===== config.mk =====
export PLATFORM = ihp-sg13g2
export DESIGN_NAME = uart_rx_core_flat
export DESIGN_NICKNAME = d
export VERILOG_FILES = /design/src/rtl/uart_pkg.sv /design/src/rtl/uart_rx_core_if.sv /design/src/rtl/uart_rx_fifo.sv /design/src/rtl/uart_rx_core.sv /design/src/flat_wrapper.sv
export SDC_FILE = /design/constraint.sdc
export NUM_CORES = 1
export LEC_CHECK = 0
export ABC_AREA = 1
export BUFFER_PORTS_ARGS = -buffer_cell sg13g2_buf_4
export CORE_ASPECT_RATIO = 1.5
export CORE_MARGIN = 20
export CORE_UTILIZATION = 55
export DETAILED_ROUTE_END_ITERATION = 7
export PLACE_DENSITY = 0.75
export SYNTH_ARGS = -nofsm -noshare
export SYNTH_HDL_FRONTEND = slang
export SYNTH_SLANG_ARGS = --single-unit

===== constraint.sdc =====
create_clock -name clk -period 2.1 [get_ports clk]
set_input_delay 0.315 -clock clk [delete_from_list [all_inputs] [get_ports clk]]
set_output_delay 0.315 -clock clk [all_outputs]
set_load 0.005 [all_outputs]

===== src/rtl/uart_pkg.sv =====
// rtl/uart_pkg.sv - shared types and helpers for the UART receive path
package uart_pkg;

    typedef enum logic [2:0] {
        IDLE   = 3'd0,
        START  = 3'd1,
        DATA   = 3'd2,
        PARITY = 3'd3,
        STOP   = 3'd4,
        BREAK  = 3'd5
    } rx_state_e;

    typedef struct packed {
        logic [7:0] data;
        logic       parity_err;
        logic       frame_err;
    } rx_entry_t;

    // Clock cycles per oversample tick (integer divide, truncating)
    function automatic int baud_div(input int clk_hz, input int baud, input int os);
        return clk_hz / (baud * os);
    endfunction

endpackage


===== src/rtl/uart_rx_core_if.sv =====
// rtl/uart_rx_core_if.sv - receive-byte valid/ready handshake toward the host
interface uart_rx_core_if;
    logic [7:0] rx_data;
    logic       rx_parity_err;
    logic       rx_frame_err;
    logic       rx_valid;
    logic       rx_ready;

    modport master (
        output rx_data,
        output rx_parity_err,
        output rx_frame_err,
        output rx_valid,
        input  rx_ready
    );

    modport slave (
        input  rx_data,
        input  rx_parity_err,
        input  rx_frame_err,
        input  rx_valid,
        output rx_ready
    );
endinterface


===== src/rtl/uart_rx_fifo.sv =====
// rtl/uart_rx_fifo.sv - first-word fall-through buffer of received bytes and flags
module uart_rx_fifo
    import uart_pkg::*;
#(
    parameter int FIFO_DEPTH = 4
) (
    input  logic      clk,
    input  logic      rst_n,
    input  logic      push,
    input  rx_entry_t push_entry,
    input  logic      pop,
    output rx_entry_t head,
    output logic      valid,
    output logic      overrun
);

    localparam int AW = $clog2(FIFO_DEPTH);

    rx_entry_t      mem [FIFO_DEPTH];
    logic [AW:0]    wr_ptr;
    logic [AW:0]    rd_ptr;
    logic           empty;
    logic           full;
    logic           pop_ok;
    logic           push_ok;

    assign empty   = (wr_ptr == rd_ptr);
    assign full    = (wr_ptr[AW] != rd_ptr[AW]) && (wr_ptr[AW-1:0] == rd_ptr[AW-1:0]);
    assign pop_ok  = pop && !empty;
    // A pop in the same cycle frees the slot, so a full FIFO can still accept
    assign push_ok = push && (!full || pop_ok);
    assign overrun = push && full && !pop_ok;

    assign valid   = !empty;
    assign head    = empty ? '0 : mem[rd_ptr[AW-1:0]];

    // Storage write; contents need no reset because the pointers gate visibility
    always_ff @(posedge clk) begin
        if (push_ok) begin
            mem[wr_ptr[AW-1:0]] <= push_entry;
        end
    end

    // Read/write pointers with wrap bit
    always_ff @(posedge clk or negedge rst_n) begin
        if (!rst_n) begin
            wr_ptr <= '0;
            rd_ptr <= '0;
        end else begin
            if (push_ok) wr_ptr <= wr_ptr + 1'b1;
            if (pop_ok)  rd_ptr <= rd_ptr + 1'b1;
        end
    end

endmodule


===== src/rtl/uart_rx_core.sv =====
// rtl/uart_rx_core.sv - oversampling UART receiver with parity/stop checking and buffering
module uart_rx_core
    import uart_pkg::*;
#(
    parameter int CLK_FREQ_HZ = 50_000_000,
    parameter int BAUD        = 115200,
    parameter int OVERSAMPLE  = 16,
    parameter int PARITY_EN   = 1,
    parameter int PARITY_ODD  = 0,
    parameter int FIFO_DEPTH  = 4
) (
    input  logic             clk,
    input  logic             rst_n,
    input  logic             rxd,
    uart_rx_core_if.master   rx_if,
    output logic             overrun,
    output logic             busy
);

    localparam int   DIV     = baud_div(CLK_FREQ_HZ, BAUD, OVERSAMPLE);
    localparam int   DW      = (DIV > 1) ? $clog2(DIV) : 1;
    localparam int   OW      = $clog2(OVERSAMPLE);
    localparam logic PAR_EN  = (PARITY_EN != 0);
    localparam logic PAR_ODD = (PARITY_ODD != 0);

    logic [1:0]     sync_q;
    logic           rxd_s;
    logic           rxd_prev;
    rx_state_e      state;
    rx_state_e      next_state;
    logic [DW-1:0]  div_cnt;
    logic [OW-1:0]  os_cnt;
    logic           tick;
    logic           sample;
    logic [2:0]     bit_cnt;
    logic [7:0]     shift_reg;
    logic           par_err_q;
    logic           shift_en;
    logic           par_en;
    logic           stop_en;
    logic           push_q;
    rx_entry_t      push_entry_q;
    rx_entry_t      head;
    logic           head_valid;

    assign rxd_s = sync_q[1];

    // Two-flop synchronizer plus one delayed copy for start-edge detection
    always_ff @(posedge clk or negedge rst_n) begin
        if (!rst_n) begin
            sync_q   <= 2'b11;
            rxd_prev <= 1'b1;
        end else begin
            sync_q   <= {sync_q[0], rxd};
            rxd_prev <= rxd_s;
        end
    end

    // Start bit samples at half a bit, later bits every full bit (bit centres)
    assign tick   = (div_cnt == DW'(DIV - 1));
    assign sample = tick && ((state == START) ? (os_cnt == OW'(OVERSAMPLE/2 - 1))
                                              : (os_cnt == OW'(OVERSAMPLE - 1)));

    // Tick and oversample counters; held clear in IDLE so START begins phase-aligned
    always_ff @(posedge clk or negedge rst_n) begin
        if (!rst_n) begin
            div_cnt <= '0;
            os_cnt  <= '0;
        end else if (state == IDLE) begin
            div_cnt <= '0;
            os_cnt  <= '0;
        end else if (tick) begin
            div_cnt <= '0;
            os_cnt  <= sample ? '0 : os_cnt + 1'b1;
        end else begin
            div_cnt <= div_cnt + 1'b1;
        end
    end

    // FSM state register
    always_ff @(posedge clk or negedge rst_n) begin
        if (!rst_n) state <= IDLE;
        else        state <= next_state;
    end

    // FSM next-state decode
    always_comb begin
        next_state = state;
        case (state)
            IDLE:   if (rxd_prev && !rxd_s) next_state = START;
            START:  if (sample) next_state = rxd_s ? IDLE : DATA;
            DATA:   if (sample && bit_cnt == 3'd7) next_state = PAR_EN ? PARITY : STOP;
            PARITY: if (sample) next_state = STOP;
            STOP:   if (sample) next_state = rxd_s ? IDLE : BREAK;
            BREAK:  if (rxd_s) next_state = IDLE;
            default: next_state = IDLE;
        endcase
    end

    // FSM outputs: status and per-state sample strobes
    always_comb begin
        busy     = (state != IDLE);
        shift_en = (state == DATA) && sample;
        par_en   = (state == PARITY) && sample;
        stop_en  = (state == STOP) && sample;
    end

    // Shift register, bit counter and parity check
    always_ff @(posedge clk or negedge rst_n) begin
        if (!rst_n) begin
            shift_reg <= '0;
            bit_cnt   <= '0;
            par_err_q <= 1'b0;
        end else if (state == IDLE) begin
            bit_cnt   <= '0;
            par_err_q <= 1'b0;
        end else begin
            if (shift_en) begin
                shift_reg <= {rxd_s, shift_reg[7:1]};
                bit_cnt   <= bit_cnt + 1'b1;
            end
            if (par_en) begin
                par_err_q <= (^shift_reg) ^ rxd_s ^ PAR_ODD;
            end
        end
    end

    // Register the completed frame; written into the FIFO on the next clock
    always_ff @(posedge clk or negedge rst_n) begin
        if (!rst_n) begin
            push_q       <= 1'b0;
            push_entry_q <= '0;
        end else begin
            push_q <= stop_en;
            if (stop_en) begin
                push_entry_q.data       <= shift_reg;
                push_entry_q.parity_err <= par_err_q;
                push_entry_q.frame_err  <= ~rxd_s;
            end
        end
    end

    uart_rx_fifo #(
        .FIFO_DEPTH (FIFO_DEPTH)
    ) u_fifo (
        .clk        (clk),
        .rst_n      (rst_n),
        .push       (push_q),
        .push_entry (push_entry_q),
        .pop        (rx_if.rx_ready),
        .head       (head),
        .valid      (head_valid),
        .overrun    (overrun)
    );

    assign rx_if.rx_data       = head.data;
    assign rx_if.rx_parity_err = head.parity_err;
    assign rx_if.rx_frame_err  = head.frame_err;
    assign rx_if.rx_valid      = head_valid;

endmodule


===== src/flat_wrapper.sv =====
// flat-port wrapper written by rule: the top's interface ports become plain ports
module uart_rx_core_flat import uart_pkg::*;
#(
    parameter int CLK_FREQ_HZ = 50_000_000,
    parameter int BAUD        = 115200,
    parameter int OVERSAMPLE  = 16,
    parameter int PARITY_EN   = 1,
    parameter int PARITY_ODD  = 0,
    parameter int FIFO_DEPTH  = 4
)
  (clk, rst_n, rxd, overrun, busy, rx_if_rx_data, rx_if_rx_parity_err, rx_if_rx_frame_err, rx_if_rx_valid, rx_if_rx_ready);
  uart_rx_core_if rx_if_i ();
  input  logic clk;
  input  logic rst_n;
  input  logic rxd;
  output logic overrun;
  output logic busy;
  output wire logic [$bits(rx_if_i.rx_data)-1:0] rx_if_rx_data;
  output wire logic [$bits(rx_if_i.rx_parity_err)-1:0] rx_if_rx_parity_err;
  output wire logic [$bits(rx_if_i.rx_frame_err)-1:0] rx_if_rx_frame_err;
  output wire logic [$bits(rx_if_i.rx_valid)-1:0] rx_if_rx_valid;
  input wire logic [$bits(rx_if_i.rx_ready)-1:0] rx_if_rx_ready;
  assign rx_if_rx_data = rx_if_i.rx_data;
  assign rx_if_rx_parity_err = rx_if_i.rx_parity_err;
  assign rx_if_rx_frame_err = rx_if_i.rx_frame_err;
  assign rx_if_rx_valid = rx_if_i.rx_valid;
  assign rx_if_i.rx_ready = rx_if_rx_ready;
  uart_rx_core #(.CLK_FREQ_HZ(CLK_FREQ_HZ), .BAUD(BAUD), .OVERSAMPLE(OVERSAMPLE), .PARITY_EN(PARITY_EN), .PARITY_ODD(PARITY_ODD), .FIFO_DEPTH(FIFO_DEPTH)) u_core (.clk(clk), .rst_n(rst_n), .rxd(rxd), .rx_if(rx_if_i), .overrun(overrun), .busy(busy));
endmodule

==> results of run 1 <==
-- power breakdown --
part           total [mW]  switching, mW  internal, mW
logic               0.221          0.144        0.0764
registers            2.21         0.0365          2.18
clock network        1.01          0.414         0.591
total                3.44          0.595          2.84
-- critical path: cells and delay by family (launching register included) --
kind	cells	cell delay [ps]
flops	1	220
compound gates	1	130
simple gates	2	210
buf+inv	4	570
-- metal layers --
layer / up-vias / routed length, um
Metal1: 1667 / -
Metal2: 1306 / 6520
Metal5: - / 0
Metal4: 0 / 252
Metal3: 54 / 3887
-- layout make-up --
class                      count  area (um2)  share of cell area [%]
clock inverter                12       65.32                  0.7966
clock buffer                  17       391.9                   4.780
sequential                    84        4115                   50.19
timing repair buffer          45       448.2                   5.466
tie                           40       290.3                   3.541
inverter                      53       290.3                   3.541
multi-input combinational    293        2598                   31.69
-- per-stage QoR --
stage | cells | setup WS (ps)
after floorplan | 489 | 1033
after global placement | 515 | 736.7
after detailed placement | 515 | 633.2
after CTS | 544 | 307.8
after global routing | 544 | 166.8
final | 544 | 320.6
-- worst paths after layout --
check | cells after the start | to | slack, ps
max | 7 | rx_if_rx_data[4] | 320
min | 2 | u_core.sync_q[0]$_DFF_PN1_ | 90
max reg2reg | 9 | u_core.push_entry_q[8]$_DFFE_PN0P_ | 610
min reg2reg | 0 | u_core.sync_q[1]$_DFF_PN1_ | 200
max in group asynchronous | 3 | u_core.push_entry_q[3]$_DFFE_PN0P_ | 1390
min in group asynchronous | 1 | u_core.div_cnt[0]$_DFF_PN0_ | 180
-- logic make-up after synthesis --
kind of cell,count (synthesis)
xor gates and xnor gates,17
other,1
DFF,84
buffers and inverters,72
and+or+nand+nor,190
AOI/OAI and AO/OA,86
-- layout by cell type, fill, tap and decap left out --
cell type	n
sg13g2_a21oi_1	27
sg13g2_dfrbpq_1	84
sg13g2_nand2b_1	1
sg13g2_nand2_1	97
sg13g2_nand2_2	7
sg13g2_o21ai_1	47
sg13g2_a22oi_1	2
sg13g2_buf_2	3
sg13g2_buf_8	16
sg13g2_xnor2_1	12
sg13g2_nor3_1	10
sg13g2_nor3_2	1
sg13g2_a221oi_1	10
sg13g2_nor2_2	4
sg13g2_buf_4	17
sg13g2_nand3_1	27
sg13g2_and3_1	1
sg13g2_buf_1	26
sg13g2_inv_1	64
sg13g2_xor2_1	5
sg13g2_tiehi	40
sg13g2_nor2b_1	2
sg13g2_inv_2	1
sg13g2_nor2_1	38
sg13g2_nand4_1	2
==> impl_metrics.py, run 1 <==
metrics = {
    "finish": {
        "syn_to_final_growth_pct": 13.20,
        "drive_above_1_share_pct": 9.007,
        "postLayoutCoreUtil_pct": 64.71,
        "finish.instance_area_um2": 8199,
        "largest_register_ffs": 40,
        "num_antenna_cells": 0,
        "final_nets": 538,
        "fillCellCount": 656,
    },
    "status": {
        "run_status": "finished, violations left",
        "failed_checks": "max-fanout violations",
    },
    "setup_path": {
        "crit-reg2reg-launch": "u_core.state[0]$_DFFE_PN0P_",
        "startpoint_type_of_the_worst_setup_path": "flip-flop",
        "crit_chain": "buf_1 -> nand2_1 -> inv_1 -> buf_1 -> a221oi_1 -> nor2_1 -> buf_4",
        "critPathMostFrequentCell": "sg13g2_buf_1",
        "worst_ep_arrival_time_ps": 1460,
        "cp-end-kind": "output pin",
        "worst_setup_path_start": "u_core.u_fifo.rd_ptr[0]$_DFFE_PN0P_",
        "crit_fanout": 8,
        "worst_path_max_delay_cell": "sg13g2_dfrbpq_1",
        "timing_worst_setup_path_type": "flip-flop to output pin",
        "worstPathRequired_ps": 1780,
        "max_incr_delay_on_cp_ps": 220,
    },
    "synth": {
        "largest_family_of_logic_cells_by_synthesized_area": "simple AND/OR/NAND/NOR gates",
        "post_synth_and_or_nand_nor_area_fraction_pct": 20.89,
        "synth-compound-area-share_pct": 11.57,
        "synth.yosys.seq_area_share_pct": 56.81,
        "synth_mux_area_share_pct": 0,
        "yosys.area.top_type_share_pct": 56.81,
        "synth.avg_cell_area_um2": 16.10,
        "syn_area_um2": 7243,
        "synth_top_flop_cell": "sg13g2_dfrbpq_1",
        "synth.area.top_cells": "sg13g2_dfrbpq_1 57%, sg13g2_nand2_1 9.7%, sg13g2_o21ai_1 5.9%, sg13g2_inv_1 3.9%, sg13g2_nor2_1 3.8%",
        "ys_seq_elements": 84,
        "post_synth_xor_area_fraction_pct": 3.407,
        "synthDistinctLibCells": 25,
        "yosys_warnings": 1,
        "netlist.top_cell.by_area": "sg13g2_dfrbpq_1",
        "postSynthCellCount": 450,
        "synth_top_cells_by_count": "97 x sg13g2_nand2_1, 84 x sg13g2_dfrbpq_1, 52 x sg13g2_inv_1",
        "synthMostInstantiatedCell": "sg13g2_nand2_1",
    },
    "clock_tree": {
        "cts.repair_timing.setup_buffer_count": 0,
        "clock_sinks": 84,
        "worst_skew_pair.late_latency_ps": 340,
        "cts_tree": "done",
        "cts_root_buf": "sg13g2_buf_4",
        "ctsHtreeMaxLevel": 4,
        "cts.reportedPaths.clkPinSlew_ps": 40,
        "clock_path_buffers": 2,
        "hold_buffers": 0,
        "cts_made_buffers": 17,
        "postCtsResizedCells": 0,
    },
    "place": {
        "placed_area_um2": 7742,
        "io_buffers": 16,
        "detailed_place_hpwl_um": 8210,
        "gp_congestion": 0.4650,
    },
    "floorplanning": {
        "die_area_um2": 24140,
        "nWellTaps": 0,
        "rows": 36,
        "die_w_um": 133.7,
        "io_pins": 17,
        "die_height_um": 180.5,
        "initial_utilization_pct": 57.16,
        "fp.coreArea_um2": 12670,
    },
    "global_routing": {
        "grt_max_degree": 17,
        "globalRouteOverflowTotal": 0,
        "grt_pass1_wl_um": 17820,
        "number_of_antenna_violations_at_the_first_check_in_global_routing": 0,
        "global_route.usage.total_pct": 6.515,
        "use_metal4_pct": 0,
        "grt_pass1_vias": 2990,
        "metal2_usage_pct": 18.39,
        "globalRoute.busiestLayer": "Metal2",
        "grt.metal3_usage_pct": 8.783,
    },
    "power": {
        "power-per-cell-area_nw_per_um2": 419.5,
        "p_leak_nw": 317.4,
        "total_power_of_the_final_layout_mw": 3.439,
        "max-vdd-ir-drop_uv": 7365,
    },
    "sta": {
        "setup_repair_after_global_routing_missed_its_margin": "no",
        "fin_crit_sh_pct": 84.73,
        "finalSetupViolations": 0,
        "final_hold_viol_count": 0,
        "finalHoldWorstSlack_ps": 92.78,
        "finalSetupTns_ps": 0,
        "worst_slew_pin_slew_ps": 284.0,
        "drv_fanout": 1,
        "worst_slew_margin_rel_pct": 88.68,
        "finalClockSkew_ps": 5.034,
        "period_minus_slack_ps": 1779,
        "final_max_slew_viol_count": 0,
        "max_freq_mhz": 562.0,
    },
    "flow_run": {
        "drv_cap": 0,
    },
    "route": {
        "route.final.wire_length_um": 10660,
        "detail_route.drc_violations": 0,
        "dr.pass1.iters": 4,
        "violation_count_after_the_first_detailed_route_iteration": 160,
        "drt_via_density": 5.564,
        "wl_per_cell_um": 19.60,
        "detailroute.via_count": 3027,
        "antenna_violating_nets_post_route": 0,
    },
    "min_path": {
        "timing.hold.worst.start": "rxd",
        "hold_path.class": "input port to flip-flop",
    },
}
Note: power is estimated with default switching activity, not from simulation.
==> run 2: changes to the inputs <==
--- a/config.mk
+++ b/config.mk
@@ -5,13 +5,13 @@
 export SDC_FILE = /design/constraint.sdc
 export NUM_CORES = 1
 export LEC_CHECK = 0
-export ABC_AREA = 1
+export ABC_AREA = 0
 export BUFFER_PORTS_ARGS = -buffer_cell sg13g2_buf_4
 export CORE_ASPECT_RATIO = 1.5
 export CORE_MARGIN = 20
 export CORE_UTILIZATION = 55
 export DETAILED_ROUTE_END_ITERATION = 7
-export PLACE_DENSITY = 0.75
+export PLACE_DENSITY = 0.76
 export SYNTH_ARGS = -nofsm -noshare
 export SYNTH_HDL_FRONTEND = slang
 export SYNTH_SLANG_ARGS = --single-unit
==> constraint.sdc (replaced) <==
create_clock -name clk -period 1.8 [get_ports clk]
set_input_delay 0.27 -clock clk [delete_from_list [all_inputs] [get_ports clk]]
set_output_delay 0.27 -clock clk [all_outputs]
set_load 0.005 [all_outputs]
==> impl_metrics.py, run 2 <==
metrics = {
    "route": {
        "detail_route.drc_violations": 0,
        "route.final.wire_length_um": 9686,
        "dr.pass1.iters": 4,
        "detailroute.via_count": 2386,
        "wl_per_cell_um": 23.98,
        "antenna_violating_nets_post_route": 0,
        "violation_count_after_the_first_detailed_route_iteration": 125,
        "drt_via_density": 5.906,
    },
    "clock_tree": {
        "worst_skew_pair.late_latency_ps": 340,
        "cts_root_buf": "sg13g2_buf_4",
        "clock_path_buffers": 2,
        "cts.repair_timing.setup_buffer_count": 0,
        "cts_tree": "done",
        "cts_made_buffers": 17,
        "hold_buffers": 0,
        "ctsHtreeMaxLevel": 4,
        "postCtsResizedCells": 0,
        "clock_sinks": 84,
        "cts.reportedPaths.clkPinSlew_ps": 30,
    },
    "status": {
        "failed_checks": "max-fanout violations",
        "run_status": "finished, violations left",
    },
    "power": {
        "power-per-cell-area_nw_per_um2": 561.4,
        "p_leak_nw": 327.2,
        "max-vdd-ir-drop_uv": 4450,
    },
    "sta": {
        "worst_slew_pin_slew_ps": 269.0,
        "setup_repair_after_global_routing_missed_its_margin": "no",
        "finalSetupViolations": 0,
        "final_hold_viol_count": 0,
        "finalClockSkew_ps": 4.475,
        "final_max_slew_viol_count": 0,
        "worst_slew_margin_rel_pct": 89.27,
        "finalSetupTns_ps": 0,
        "max_freq_mhz": 595.7,
        "period_minus_slack_ps": 1679,
        "drv_fanout": 1,
        "fin_crit_sh_pct": 93.26,
    },
    "global_routing": {
        "grt_max_degree": 17,
        "global_route.usage.total_pct": 6.260,
        "globalRouteOverflowTotal": 0,
        "number_of_antenna_violations_at_the_first_check_in_global_routing": 0,
        "grt_pass1_vias": 2597,
        "grt_pass1_wl_um": 16260,
    },
    "finish": {
        "drive_above_1_share_pct": 9.653,
        "finish.instance_area_um2": 8114,
        "num_antenna_cells": 0,
        "mostFrequentLayoutCell": "sg13g2_dfrbpq_1",
        "fillCellCount": 586,
        "largest_register_ffs": 40,
        "final_nets": 398,
        "finalNonFillerCells": 404,
        "syn_to_final_growth_pct": 14.87,
        "mostFrequentLayoutCells": "84 x sg13g2_dfrbpq_1, 59 x sg13g2_mux2_1, 40 x sg13g2_tiehi",
    },
    "floorplanning": {
        "die_area_um2": 23700,
        "die_w_um": 132.5,
        "nWellTaps": 0,
        "initial_utilization_pct": 56.32,
        "fp.coreArea_um2": 12540,
        "io_pins": 17,
        "rows": 36,
        "die_height_um": 178.8,
    },
    "synth": {
        "ys_seq_elements": 84,
        "postSynthCellCount": 309,
        "synth.yosys.seq_area_share_pct": 58.26,
        "netlist.top_cell.by_area": "sg13g2_dfrbpq_1",
        "synth_top_cells_by_count": "84 x sg13g2_dfrbpq_1, 59 x sg13g2_mux2_1, 16 x sg13g2_nor2_1",
        "syn_area_um2": 7063,
        "synth.avg_cell_area_um2": 22.86,
        "yosys_warnings": 1,
        "synth.area.top_cells": "sg13g2_dfrbpq_1 58%, sg13g2_mux2_1 15%, sg13g2_mux4_1 5.4%, sg13g2_xnor2_1 2.7%, sg13g2_xor2_1 2.1%",
        "yosys.area.top_type_share_pct": 58.26,
        "synthDistinctLibCells": 27,
        "synth_top_flop_cell": "sg13g2_dfrbpq_1",
        "synthMostInstantiatedCell": "sg13g2_dfrbpq_1",
    },
    "setup_path": {
        "startpoint_type_of_the_worst_setup_path": "flip-flop",
        "worstPathRequired_ps": 1530,
        "worst_path_max_delay_cell": "sg13g2_dfrbpq_1",
        "timing_worst_setup_path_type": "flip-flop to output pin",
        "worst_ep_arrival_time_ps": 1410,
        "cp-end-kind": "output pin",
        "max_incr_delay_on_cp_ps": 290,
        "critPathMostFrequentCell": "sg13g2_buf_2",
        "crit_chain": "buf_2 -> buf_2 -> mux4_1 -> and2_1 -> buf_4",
        "r2r_setup_slack_ps": 410,
        "crit_fanout": 8,
    },
    "place": {
        "gp_congestion": 0.4655,
        "io_buffers": 16,
        "placed_area_um2": 7655,
        "detailed_place_hpwl_um": 7175,
        "placed_cells": 375,
    },
    "flow_run": {
        "drv_cap": 0,
    },
    "min_path": {
        "hold_path.class": "input port to flip-flop",
    },
}
run 2: cell count changes in the layout (fill, tap and decap cells not counted), sizes merged, moves of 6 or more:
cell,change
a21oi,-20
o21ai,-33
a221oi,-9
mux2,+59
nor3,-7
nand2,-93
nand3,-16
nor2,-26
nand4,+6
inv,-44
mux4,+10
and2,+15
run 2: critical path, delay by kind of cell, from the launching register on:
family,cells,cell delay (ps)
multiplexers,1,250
buffers and inverters,3,450
flip-flops,1,290
AND/OR/NAND/NOR,1,90
run 2: worst paths after layout:
kind | to | cells after the start | start
worst min-delay path | u_core.sync_q[0]$_DFF_PN1_ | 2 | rxd
max in group asynchronous | u_core.push_entry_q[7]$_DFFE_PN0P_ | 3 | rst_n
min in group asynchronous | u_core.par_err_q$_DFFE_PN0P_ | 1 | rst_n
worst max-delay path | rx_if_rx_data[7] | 5 | u_core.u_fifo.rd_ptr[0]$_DFFE_PN0P_
worst min register to register | u_core.sync_q[1]$_DFF_PN1_ | 0 | u_core.sync_q[0]$_DFF_PN1_
worst max register to register | u_core.state[0]$_DFFE_PN0P_ | 7 | u_core.div_cnt[0]$_DFF_PN0_
run 2: final cells by class:
class | count | area, um2 | area share (%)
clock buffer | 17 | 391.9 | 4.830
multi-input combinational | 199 | 2765 | 34.08
sequential | 84 | 4115 | 50.72
tie | 40 | 290.3 | 3.578
timing repair buffer | 43 | 437.3 | 5.389
clock inverter | 12 | 65.32 | 0.8050
inverter | 9 | 48.99 | 0.6038
run 2: logic make-up (layout without fill, tap and decap cells):
logic type,Yosys count,in the layout,synth area share [%]
AOI/OAI and AO/OA,22,22,2.903
xor gates and xnor gates,23,23,4.726
buffers and inverters,25,81,2.492
DFF,84,84,58.26
muxes,69,69,20.55
other,1,40,0.1027
and+or+nand+nor,85,85,10.97
run 2: stage by stage:
step | power [mW] | setup slack, ps | hold WS [ps] | util, %
floorplan | 3.296 | 548.5 | 183.6 | -
detailed placement | 3.415 | 411.7 | 185.6 | 61.04
finish | 4.555 | 121.3 | 49.36 | 64.70
global route | 4.713 | 25.96 | 8.715 | 64.70
CTS | 4.586 | 95.63 | 35.59 | 64.68
global placement | 3.405 | 459.6 | 186.9 | 61.04
run 2: per-layer routing:
metal	GRT usage [%]	vias up	wire length (um)
Metal1	-	1308	-
Metal3	8.393	21	3735
Metal5	0	-	0
Metal2	18.00	1057	5853
Metal4	0	0	97
run 2: where the power goes:
part	switching (mW)	total (mW)	internal (mW)
sequential	0.0936	2.78	2.69
combinational	0.239	0.612	0.373
clock	0.472	1.16	0.690
==> run 3: changes to the inputs <==
--- a/config.mk
+++ b/config.mk
@@ -6,7 +6,7 @@
 export NUM_CORES = 1
 export LEC_CHECK = 0
 export ABC_AREA = 0
-export BUFFER_PORTS_ARGS = -buffer_cell sg13g2_buf_4
+export BUFFER_PORTS_ARGS = -buffer_cell sg13g2_buf_2
 export CORE_ASPECT_RATIO = 1.5
 export CORE_MARGIN = 20
 export CORE_UTILIZATION = 55
==> impl_metrics.py, run 3 (synthesis gave the netlist of run 2 again) <==
metrics = {
    "place": {
        "place_ws_ps": 381.9,
        "detailed_place_hpwl_um": 7287,
        "io_buffers": 16,
        "gp_congestion": 0.4618,
    },
    "clock_tree": {
        "clock_path_buffers": 2,
        "clock_sinks": 84,
        "cts_root_buf": "sg13g2_buf_4",
        "worst_skew_pair.late_latency_ps": 340,
        "hold_buffers": 0,
        "cts_made_buffers": 17,
        "cts.reportedPaths.clkPinSlew_ps": 40,
        "cts_tree": "done",
        "ctsHtreeMaxLevel": 4,
    },
    "sta": {
        "drv_fanout": 1,
        "setup_repair_after_global_routing_missed_its_margin": "no",
        "finalSetupViolations": 0,
        "final_max_slew_viol_count": 0,
        "worst_slew_margin_rel_pct": 84.13,
        "max_freq_mhz": 591.4,
        "final_hold_viol_count": 0,
        "timing.final.ws_setup_ps": 109.0,
        "fin_crit_sh_pct": 93.94,
        "period_minus_slack_ps": 1691,
        "finalSetupTns_ps": 0,
        "worst_slew_pin_slew_ps": 397.9,
        "finalClockSkew_ps": 4.526,
    },
    "setup_path": {
        "crit_fanout": 8,
        "worst_path_max_delay_cell": "sg13g2_buf_1",
        "r2r_setup_slack_ps": 380,
        "worst_setup_path_start": "u_core.u_fifo.rd_ptr[0]$_DFFE_PN0P_",
        "crit_chain": "buf_1 -> mux4_1 -> and2_1 -> buf_2",
        "critPathBufInv": 2,
        "crit-reg2reg-launch": "u_core.div_cnt[0]$_DFF_PN0_",
        "max_incr_delay_on_cp_ps": 360,
        "timing_worst_setup_path_type": "flip-flop to output pin",
        "worstPathRequired_ps": 1530,
        "kind_of_cell_adding_the_most_delay_to_the_critical_path": "buffers and inverters",
        "worst_ep_arrival_time_ps": 1420,
        "startpoint_type_of_the_worst_setup_path": "flip-flop",
        "cp-end-kind": "output pin",
    },
    "floorplanning": {
        "rows": 36,
        "initial_utilization_pct": 56.32,
        "die_height_um": 178.8,
        "die_area_um2": 23700,
        "nWellTaps": 0,
        "io_pins": 17,
        "fp.coreArea_um2": 12540,
        "die_w_um": 132.5,
    },
    "global_routing": {
        "grt_max_degree": 17,
        "globalRouteOverflowTotal": 0,
        "grt_pass1_vias": 2570,
        "global_route.usage.total_pct": 6.255,
        "number_of_antenna_violations_at_the_first_check_in_global_routing": 0,
        "grt_pass1_wl_um": 16430,
    },
    "route": {
        "antenna_violating_nets_post_route": 0,
        "detailroute.via_count": 2460,
        "violation_count_after_the_first_detailed_route_iteration": 132,
        "route.final.wire_length_um": 9874,
        "dr.pass1.iters": 6,
        "wl_per_cell_um": 24.50,
        "detail_route.drc_violations": 0,
        "drt_via_density": 6.104,
    },
    "flow_run": {
        "drv_cap": 0,
    },
    "finish": {
        "fillCellCount": 582,
        "syn_to_final_growth_pct": 13.54,
        "mostFrequentLayoutCell": "sg13g2_dfrbpq_1",
        "drive_above_1_share_pct": 9.677,
        "largest_register_ffs": 40,
        "multi_input_comb_area_um2": 2765,
        "mostFrequentLayoutCells": "84 x sg13g2_dfrbpq_1, 59 x sg13g2_mux2_1, 40 x sg13g2_tiehi",
        "num_antenna_cells": 0,
        "seq_area_um2": 4115,
        "final_nets": 397,
    },
    "min_path": {
        "hold_path.class": "input port to flip-flop",
        "timing.hold.worst.start": "rxd",
    },
    "power": {
        "p_leak_nw": 330.3,
        "max-vdd-ir-drop_uv": 3325,
        "power-per-cell-area_nw_per_um2": 569.8,
    },
    "status": {
        "run_status": "finished, violations left",
        "failed_checks": "max-fanout violations",
    },
}
[run 3: layout make-up]
| class | instances | area share [%] |
|---|---|---|
| inverter | 9 | 0.6109 |
| timing repair buffer | 42 | 4.276 |
| tie | 40 | 3.620 |
| clock buffer | 17 | 4.887 |
| clock inverter | 12 | 0.8145 |
| multi-input combinational | 199 | 34.48 |
| sequential | 84 | 51.31 |
[run 3: worst reg2reg max path, delay by kind of cell, from the launching register on]
kind,cells,stage delay (ps)
simple gates,3,550
buf+inv,2,350
compound gates,2,170
flops,1,220
[run 3: worst paths after layout]
path / end / cells after the start
worst max-delay path: rx_if_rx_data[4] / 4
worst min-delay path: u_core.sync_q[0]$_DFF_PN1_ / 2
worst max register to register: u_core.state[0]$_DFFE_PN0P_ / 7
worst min register to register: u_core.sync_q[1]$_DFF_PN1_ / 0
max in group asynchronous: u_core.push_entry_q[7]$_DFFE_PN0P_ / 3
min in group asynchronous: u_core.state[0]$_DFFE_PN0P_ / 1
[run 3: metal layers]
| layer | share of wire, % | routed length [um] | GRT usage [%] |
|---|---|---|---|
| Metal4 | 1.3 | 127 | 0 |
| Metal3 | 39 | 3807 | 8.378 |
| Metal5 | 0 | 0 | 0 |
| Metal2 | 60 | 5939 | 18.00 |
[run 3: report_power, final]
group | switching [mW] | total (mW) | internal [mW]
Clock | 0.477 | 1.17 | 0.690
Combinational | 0.251 | 0.621 | 0.370
Sequential | 0.0949 | 2.78 | 2.69
[run 3: what timing repair did]
item | 4_1_cts | 5_1_grt
setup buffers | 0 | 0
endpoints found under the setup margin | 0 | 7
resized for setup | 0 | 1
[run 3: stage by stage]
step                cell area, um2  hold slack (ps)  utilization, %  total power [mW]  std cells
finish                        8020            38.60           63.95             4.569        403
global route                  8020            8.383           63.95             4.716        403
CTS                           8018            24.63           63.93             4.585        403
detailed placement            7561            184.2           60.29             3.420        374
global placement              7561            184.2           60.29             3.396        374
floorplan                     7347            183.6               -             3.296        348
